$ cat src/rtl/tone_pkg.sv
// tone_pkg: shared definitions for the tone generator.
//   - chromatic note frequencies C4..B4 in milli-Hz
//   - hp_calc(): rounded half-period in clock cycles for a given note
//   - tone_state_e: controller states
//   - NUM_NOTES: default table size
package tone_pkg;

  localparam int NUM_NOTES = 12;

  localparam logic [31:0] C4_MHZ  = 32'd261626;
  localparam logic [31:0] CS4_MHZ = 32'd277183;
  localparam logic [31:0] D4_MHZ  = 32'd293665;
  localparam logic [31:0] DS4_MHZ = 32'd311127;
  localparam logic [31:0] E4_MHZ  = 32'd329628;
  localparam logic [31:0] F4_MHZ  = 32'd349228;
  localparam logic [31:0] FS4_MHZ = 32'd369994;
  localparam logic [31:0] G4_MHZ  = 32'd391995;
  localparam logic [31:0] GS4_MHZ = 32'd415305;
  localparam logic [31:0] A4_MHZ  = 32'd440000;
  localparam logic [31:0] AS4_MHZ = 32'd466164;
  localparam logic [31:0] B4_MHZ  = 32'd493883;

  typedef enum logic [1:0] {
    ST_IDLE = 2'd0,
    ST_RUN  = 2'd1,
    ST_PEND = 2'd2
  } tone_state_e;

  function automatic logic [31:0] note_mhz(input int idx);
    case (idx)
      0:       return C4_MHZ;
      1:       return CS4_MHZ;
      2:       return D4_MHZ;
      3:       return DS4_MHZ;
      4:       return E4_MHZ;
      5:       return F4_MHZ;
      6:       return FS4_MHZ;
      7:       return G4_MHZ;
      8:       return GS4_MHZ;
      9:       return A4_MHZ;
      10:      return AS4_MHZ;
      11:      return B4_MHZ;
      default: return A4_MHZ;
    endcase
  endfunction

  // round(clk_hz / (2 * f)) with f in milli-Hz:
  // (clk_hz*1000 + f) / (2*f) adds half the divisor before truncating.
  function automatic logic [63:0] hp_calc(input logic [63:0] clk_hz, input int idx);
    logic [63:0] f_mhz;
    f_mhz = 64'(note_mhz(idx));
    return (clk_hz * 64'd1000 + f_mhz) / (64'd2 * f_mhz);
  endfunction

endpackage

$ cat src/rtl/tone_halfperiod_cnt.sv
// tone_halfperiod_cnt: loadable wrapping half-period counter.
// Ports:
//   clk, reset  - clock, synchronous active-low reset
//   load_i      - capture hp_i and restart the count at 0 (wins over counting)
//   hp_i        - half-period length in cycles
//   run_i       - count enable
//   wrap_o      - high in the cycle the count sits at hp-1 while running
module tone_halfperiod_cnt #(
  parameter int CNT_W = 26
) (
  input  logic             clk,
  input  logic             reset,
  input  logic             load_i,
  input  logic [CNT_W-1:0] hp_i,
  input  logic             run_i,
  output logic             wrap_o
);

  logic [CNT_W-1:0] cnt_q, cnt_d;
  logic [CNT_W-1:0] hp_q, hp_d;

  assign wrap_o = run_i && (cnt_q == hp_q - CNT_W'(1));

  always_comb begin
    cnt_d = cnt_q;
    hp_d  = hp_q;
    if (load_i) begin
      hp_d  = hp_i;
      cnt_d = '0;
    end else if (wrap_o) begin
      cnt_d = '0;
    end else if (run_i) begin
      cnt_d = cnt_q + CNT_W'(1);
    end
  end

  always_ff @(posedge clk) begin
    if (!reset) begin
      cnt_q <= '0;
      hp_q  <= '0;
    end else begin
      cnt_q <= cnt_d;
      hp_q  <= hp_d;
    end
  end

endmodule

$ cat src/rtl/tone_gen.sv
// tone_gen: square-wave tone generator, one note from a chromatic table,
// selected through a valid/ready handshake. Note changes and stops take
// effect only on output toggles so freqOut never glitches.
// Optional feature macro: TONE_OCTAVE_EN adds the octave port (half-period
// right-shift, clamped to a minimum of 2 cycles).
// Ports:
//   clk, reset   - clock, synchronous active-low reset
//   enable       - 1 = run/accept notes, 0 = stop at the next falling toggle
//   note_sel     - requested note index, note_valid/note_ready handshake
//   octave       - half-period shift 0..7 (TONE_OCTAVE_EN only)
//   freqOut      - registered tone output
//   edge_tick    - pulse in the cycle freqOut changes
//   active       - in RUN or PEND
//
// state   | meaning
// IDLE    | output parked low, waiting for a note
// RUN     | tone running, no request waiting
// PEND    | tone running, new note waiting for the next toggle
module tone_gen #(
  parameter  int CLK_HZ    = 100_000_000,
  parameter  int CNT_W     = 26,
  parameter  int NUM_NOTES = tone_pkg::NUM_NOTES,
  localparam int NOTE_W    = $clog2(NUM_NOTES)
) (
  input  logic              clk,
  input  logic              reset,
  input  logic              enable,
  input  logic [NOTE_W-1:0] note_sel,
  input  logic              note_valid,
  output logic              note_ready,
`ifdef TONE_OCTAVE_EN
  input  logic [2:0]        octave,
`endif
  output logic              freqOut,
  output logic              edge_tick,
  output logic              active
);

  import tone_pkg::*;

  logic [2:0] oct;
`ifdef TONE_OCTAVE_EN
  assign oct = octave;
`else
  assign oct = 3'd0;
`endif

  tone_state_e       state_q, state_d;
  logic              freq_q, freq_d;
  logic              tick_q, tick_d;
  logic [NOTE_W-1:0] pend_q, pend_d;
  logic [NOTE_W-1:0] load_idx;
  logic              load, wrap, run, accept, in_range;
  logic [CNT_W-1:0]  hp_tab [NUM_NOTES];
  logic [CNT_W-1:0]  hp_shift, hp_eff;

  for (genvar g = 0; g < NUM_NOTES; g++) begin : g_hp
    assign hp_tab[g] = CNT_W'(hp_calc(64'(CLK_HZ), g));
  end

  assign note_ready = reset && enable && (state_q != ST_PEND);
  assign accept     = note_valid && note_ready;
  // One extra bit so a power-of-two NUM_NOTES still compares correctly.
  assign in_range   = {1'b0, note_sel} < (NOTE_W+1)'(NUM_NOTES);
  assign run        = (state_q != ST_IDLE);

  // Octave is only consumed here, so it is effectively sampled on load.
  assign hp_shift = hp_tab[load_idx] >> oct;
  assign hp_eff   = (hp_shift < CNT_W'(2)) ? CNT_W'(2) : hp_shift;

  tone_halfperiod_cnt #(.CNT_W(CNT_W)) u_cnt (
    .clk    (clk),
    .reset  (reset),
    .load_i (load),
    .hp_i   (hp_eff),
    .run_i  (run),
    .wrap_o (wrap)
  );

  always_comb begin
    state_d  = state_q;
    freq_d   = freq_q;
    tick_d   = 1'b0;
    pend_d   = pend_q;
    load     = 1'b0;
    load_idx = note_sel;
    case (state_q)
      ST_IDLE: begin
        freq_d = 1'b0;
        if (accept && in_range) begin
          load    = 1'b1;
          state_d = ST_RUN;
        end
      end
      ST_RUN: begin
        if (wrap) begin
          if (!enable) begin
            // Stop: a high output falls now; a low output just stays low.
            state_d = ST_IDLE;
            freq_d  = 1'b0;
            tick_d  = freq_q;
          end else begin
            freq_d = ~freq_q;
            tick_d = 1'b1;
          end
        end
        // A request landing on a wrap cycle waits for the following toggle.
        if (accept && in_range) begin
          pend_d  = note_sel;
          state_d = ST_PEND;
        end
      end
      ST_PEND: begin
        if (wrap) begin
          if (!enable) begin
            state_d = ST_IDLE;
            freq_d  = 1'b0;
            tick_d  = freq_q;
          end else begin
            freq_d   = ~freq_q;
            tick_d   = 1'b1;
            load     = 1'b1;
            load_idx = pend_q;
            state_d  = ST_RUN;
          end
        end
      end
      default: state_d = ST_IDLE;
    endcase
  end

  always_ff @(posedge clk) begin
    if (!reset) begin
      state_q <= ST_IDLE;
      freq_q  <= 1'b0;
      tick_q  <= 1'b0;
      pend_q  <= '0;
    end else begin
      state_q <= state_d;
      freq_q  <= freq_d;
      tick_q  <= tick_d;
      pend_q  <= pend_d;
    end
  end

  assign freqOut   = freq_q;
  assign edge_tick = tick_q;
  assign active    = (state_q != ST_IDLE);

endmodule

$ cat config.mk
export PLATFORM = asap7
export DESIGN_NAME = tone_gen
export DESIGN_NICKNAME = d
export VERILOG_FILES = /design/src/rtl/tone_pkg.sv /design/src/rtl/tone_halfperiod_cnt.sv /design/src/rtl/tone_gen.sv
export SDC_FILE = /design/constraint.sdc
export NUM_CORES = 1
export LEC_CHECK = 0
export ABC_AREA = 1
export BUFFER_PORTS_ARGS = -buffer_cell BUFx2_ASAP7_75t_R
export CAP_MARGIN = 10
export CORE_MARGIN = 1
export CORE_UTILIZATION = 44
export CORNER = BC
export CTS_BUF_LIST = BUFx4_ASAP7_75t_R BUFx8_ASAP7_75t_R BUFx16f_ASAP7_75t_R
export DETAILED_ROUTE_END_ITERATION = 8
export SYNTH_ARGS = -nofsm -noshare
export SYNTH_HDL_FRONTEND = slang
export SYNTH_SLANG_ARGS = --single-unit
$ cat constraint.sdc
# times in ps, capacitances in fF
create_clock -name clk -period 800 [get_ports clk]
set_clock_uncertainty 15 [all_clocks]
set_input_delay 40 -clock clk [delete_from_list [all_inputs] [get_ports clk]]
set_output_delay 40 -clock clk [all_outputs]
set_load 0.5 [all_outputs]
# Word-level counts from Yosys, hierarchy flattened
# Memories as Yosys holds them, arrays and structs flattened.
# Cells that the tools add are included.
[totals]
ff_bits = 60
romBits = 416
inputBits = 8
output_inout_bits = 4
word_cells = 59
n_memories = 1
[mem_list]
columns = ["memory", "depth", "word_bits", "rd", "rd_ports_with_merged_regs", "write_ports", "line", "source"]
rows = [
  ["(name not given)", 16, 26, 1, 0, 0, "tone_gen.sv:68", "assign hp_shift = hp_tab[load_idx] >> oct;"],
]
[classes]
addsub = 2
magnitude_cmp = 3
n_eq_ne = 9
muxes = 21
n_bitwise = 3
reduce_logical = 14
[ops]
columns = ["operator", "n"]
rows = [
  ["26-bit two-way mux", 3],
  ["26-bit by 1-bit adder with 26-bit output, second input constant", 1],
  ["26-bit == test", 1],
  ["26-bit by 2-bit less-than comparator with 1-bit output, second input constant", 1],
  ["26-bit by 1-bit subtractor with 26-bit output, second input constant", 1],
  ["4-bit two-way mux", 3],
  ["2-bit two-way mux", 5],
  ["1-bit two-way mux", 7],
  ["2-bit case mux with 3 select lines", 1],
  ["5-bit >= comparator, second input constant", 1],
  ["1-bit logical AND", 5],
  ["4-bit NOT with 5-bit output", 1],
  ["4-bit less-than comparator, second input constant", 1],
  ["2-bit by 1-bit inequality test with 1-bit output, second input constant", 2],
  ["2-bit inequality test, second input constant", 2],
  ["1-bit case mux with 2 select lines", 2],
  ["2-bit AND reduction", 2],
  ["4-bit AND reduction", 1],
  ["2-bit nonzero test", 2],
  ["3-bit by 2-bit inequality test with 1-bit output, second input constant", 1],
  ["3-bit inequality test, second input constant", 1],
  ["3-bit AND reduction", 1],
  ["3-bit OR reduction", 1],
  ["2-bit by 1-bit == test with 1-bit output, second input constant", 1],
  ["4 further kinds", 5],
]

# Logic depth before layout (Yosys ltp)
[depth]
ltp_word = 11
depth_mapped = 21
ltp_nobuf = 20

# Hierarchy
# Synthesis repeated with hierarchy kept, for this count alone.
[unflattened]
hier_cells = 575
hier_area_um2 = 70.465
[modules_own_cells]
columns = ["mod", "n_inst", "cells_each", "area_each_um2"]
rows = [
  ["tone_halfperiod_cnt", 1, 465, 57.781],
  ["tone_gen", 1, 110, 12.685],
]

# Least setup slack after synthesis
# Ideal clock, no wire load.
[synth_path]
kind = "register to register"
from = "register u_cnt.hp_q[1]"
to = "register u_cnt.hp_q[16]"
setup_time_ps = 15.2
t_arrival_ps = 349.9
required_time_ps = 769.8
setup_slack_ps = 419.9
path_stages_with_launch = 19
n_path_buf = 0
period_less_slack_ps = 380.1
cell_sequence = "DFFHQNx1 > NAND2x2 > NOR2x2 > NAND2x2 > NOR2x2 > NAND3x1 > NOR2x1 > OAI21x1 > NOR2x1 > NAND2x2 > NOR2x2 > NAND2x2 > NOR2x2 > NAND2x1 > NAND2x2 > INVx4 > NAND2x1 > NAND2x2 > AND3x2"
[synth_via]
elab_chain_len = 11
elab_cells_between_ends = 13
cone_classes = "add/sub (1); order compare (1); eq/ne (1); mux (7); bitwise (1); reduce/logical (1); memory (1)"
[synth_lines]
columns = ["element", "line", "source"]
rows = [
  ["from (decl)", "tone_halfperiod_cnt.sv:20", "logic [CNT_W-1:0] hp_q, hp_d;"],
  ["from (signal assigned)", "tone_halfperiod_cnt.sv:43", "hp_q <= hp_d;"],
  ["26-bit by 1-bit subtractor with 26-bit output *", "tone_halfperiod_cnt.sv:22", "assign wrap_o = run_i && (cnt_q == hp_q - CNT_W'(1));"],
  ["26-bit == test *", "tone_halfperiod_cnt.sv:22", ""],
  ["1-bit logical AND *", "tone_halfperiod_cnt.sv:22", ""],
  ["4-bit two-way mux", "tone_gen.sv:114", "if (wrap) begin"],
  ["4-bit two-way mux", "tone_gen.sv:87", "case (state_q)"],
  ["4-bit NOT with 5-bit output (implied by the code)", "tone_gen.sv:68", ""],
  ["memory 16 x 26 bit", "--", ""],
  ["26-bit two-way mux (implied by the code) (2 in series)", "tone_gen.sv:68", ""],
  ["26-bit by 2-bit less-than comparator with 1-bit output", "tone_gen.sv:69", "assign hp_eff = (hp_shift < CNT_W'(2)) ? CNT_W'(2) : hp_shift;"],
  ["26-bit two-way mux", "tone_gen.sv:69", ""],
]
# Every way passes the cells marked *; elsewhere a longest branch is shown, timed or not. The select of a mux whose other input is x is not followed.
# A chain may end at the register's enable or synchronous reset.

# Final worst setup path
[layout_path]
from = "register u_cnt.hp_q[1]"
to = "register u_cnt.hp_q[5]"
# The elaborated chain is that of the path after synthesis.

==> results.yml <==
clock_tree:
  cts.clk_slew.worst_paths_ps: 24
  cts_max_level: 2
  postCtsSetupRepairBufs: 0
  clock-root-buffer: "BUFx4"
  cts_tree: "done"
  cts-hold-fix-buffers: 4
  postCtsResizedCells: 0
  cts_buffers: 5
  clk_latency_ps: 47
  cts.sink_count: 52
  cts.path.max_buffers: 2
cells_and_area:
  fillerInstances: 772
  mostFrequentLayoutCells: "INVx1 (76), NAND2x1 (72), NOR2x1 (55)"
  final_common_cell: "INVx1"
  nets: 552
  drive_gt1_share_pct: 22.2
  num_antenna_cells: 0
  syn_to_final_growth_pct: 4.29
floorplan:
  start_util_pct: 44.9
  placementRows: 44
  die_w_um: 14.1
  die-area_sq_um: 197
  ios: 12
  core_area_sq_um: 142
  fp.dieH_um: 14.1
worst_setup_path:
  critPathLaunch: "u_cnt.hp_q[1]$_SDFFE_PN0P_"
  crit_buf_inv: 1
  path_common_cell: "NAND2x2"
  worstSetupEndpointType: "flip-flop"
  crit_type: "reg -> reg"
  path_max_fanout: 29
  cp.required_ps: 820
  crit_family: "simple AND/OR/NAND/NOR gates"
  cpPeakStageDelay_ps: 80
  cp_num_cells: 14
  critPathLaunchType: "flip-flop"
  worst_r2r_path_depth: 14
  ff2ff_setup_slack_ps: 300
  timing.rr.end: "u_cnt.hp_q[5]$_SDFFE_PN0P_"
  slowest_stage: "NOR2x1"
  arrival_ps: 520
  cp-endpoint: "u_cnt.hp_q[5]$_SDFFE_PN0P_"
  r2r_start: "u_cnt.hp_q[1]$_SDFFE_PN0P_"
  crit_chain: "NAND2x2, NOR2x2, NAND2x2, NOR2x2, NAND2x2, NAND2x1, AOI21x1, NOR3x1, NAND2x2, NOR3x2, AO21x1, NOR2x1, INVx1, OAI22x1"
hold_path:
  hp-class: "in -> reg"
route:
  antenna_left: 0
  totalWireLength_um: 1190
  drt_iter0_markers: 65
  firstDrtPassIters: 4
  wl_per_cell_um: 1.87
  viasPerCell: 6.62
  drcViolationCount: 0
  vias: 4188
power:
  p_leak_nw: 41.3
  vdd_drop_max_v: 0.00107
  powerDensity_nw_per_um2: 3730
sta:
  setup_tns_ps: 0
  timing.final.crit_share_pct: 62.5
  finalSetupViolations: 0
  timing.hold.ws_ps: 2.17
  max_freq_ghz: 2.00
  worstMarginPinSlew_ps: 170
  finalCriticalPeriod_ps: 500
  hold_violations: 0
  rsz0062_at_grt: "false"
  maxSlewViolCount: 0
  max-slew-margin-rel_pct: 46.8
synth:
  synth-warning-count: 1
  netlist_area_sq_um: 63.9
  netlist_instances: 539
  synth_seq_cells: 52
  ys_types: 33
  avgSynthCellArea_sq_um: 0.119
  synth_nets: 547
  seq_area_frac_synth_pct: 23.7
status:
  run_status: "complete, no violations"
global_route:
  grt_overflow_total: 0
  use_m2_pct: 18.9
  track_usage_pct: 7.79
  busiest_layer: "M2"
  grt_util_m3_pct: 15.6
  gr-usage-m4_pct: 1.34
  grt_start_max_net_pins: 30
  grt_pass1_wl_um: 1950
  first_global_vias: 4013
place:
  portBuffers: 11
  hpwlAfterDp_um: 976
  place.gp.congestion: 0.562
flow_run:
  cap_violations: 0
-- metal layers --
layer  up-vias  wire length, um
M1        1756                -
M2        2270              528
M3         141              581
M4          21               53
M5           0               21
M6           0                0
M7           -                0
-- through the flow --
step	power, mW	instance area (sq um)	setup slack (ps)	util, %	std cells
after floorplan	0.193	63.9	420	-	539
after global placement	0.200	65.6	316	46.1	621
after detailed placement	0.200	65.6	309	46.1	621
after CTS	0.250	66.7	300	46.8	633
after global routing	0.257	66.7	277	46.8	633
final	0.249	66.7	300	46.8	633
-- sequential cells by signal, summed over array words and instances (netlist names) --
register	count
u_cnt.cnt_q	26
freqOut	1
state_q	2
u_cnt.hp_q	18
pend_q	4
edge_tick	1
-- logic make-up (layout without fill, tap and decap cells) --
group	after synthesis	count (layout)	share of synthesized area, %
xor+xnor	32	32	8.03
simple gates	249	249	41.4
buf+inv	96	102	8.12
compound gates	110	110	18.8
flops	52	52	23.7
-- layout make-up --
class	count	area, sq um	area share (%)
repair buffers	15	1.09	1.64
inverters	79	3.54	5.31
well taps	88	2.57	3.85
clock inverters	3	0.219	0.328
multi-input cells	391	43.6	65.4
clock buffers	5	0.510	0.766
flip-flops and latches	52	15.2	22.7
-- how the worst min path moves through the flow --
stage,startpoint,end,slack (ps),depth (start not counted)
2_1_floorplan,u_cnt.hp_q[14]$_SDFFE_PN0P_,u_cnt.hp_q[14]$_SDFFE_PN0P_,23,1
3_3_place_gp,u_cnt.hp_q[14]$_SDFFE_PN0P_,u_cnt.hp_q[14]$_SDFFE_PN0P_,27,1
3_5_place_dp,u_cnt.hp_q[14]$_SDFFE_PN0P_,u_cnt.hp_q[14]$_SDFFE_PN0P_,27,1
4_1_cts,reset,u_cnt.hp_q[16]$_SDFFE_PN0P_,0.7,2
5_1_grt,reset,state_q[1]$_SDFFE_PN0P_,2,2
6_report,reset,u_cnt.hp_q[16]$_SDFFE_PN0P_,2,2
-- synthesized netlist by cell type, drive strengths merged --
| master | number | area [sq um] |
|---|---|---|
| NAND2 | 87 | 8.49 |
| INV | 79 | 3.54 |
| NOR2 | 61 | 5.69 |
| DFFHQN | 52 | 15.2 |
| OAI21 | 35 | 4.08 |
| XOR2 | 27 | 4.33 |
| AOI21 | 26 | 3.03 |
| AO21 | 25 | 2.19 |
| AND3 | 22 | 1.94 |
| NAND3 | 21 | 3.37 |
| AND2 | 18 | 1.63 |
| BUF | 17 | 1.65 |
| NOR3 | 16 | 2.83 |
| OA21 | 15 | 1.53 |
| AND4 | 13 | 1.33 |
| OR4 | 6 | 0.612 |
| OA211 | 5 | 0.583 |
| XNOR2 | 5 | 0.802 |
| OAI22 | 4 | 0.583 |
| OR5 | 3 | 0.350 |
| AND5 | 1 | 0.117 |
| OR2 | 1 | 0.0875 |
-- power breakdown --
group	leakage [nW]	internal [mW]	total [mW]	switching [mW]
Combinational	32.2	0.0333	0.0933	0.0599
Sequential	8.56	0.0997	0.103	0.00356
Clock	0.527	0.0171	0.0522	0.0351
Total	41.3	0.150	0.249	0.0986
No activity file was read; power rests on OpenSTA's default activity.
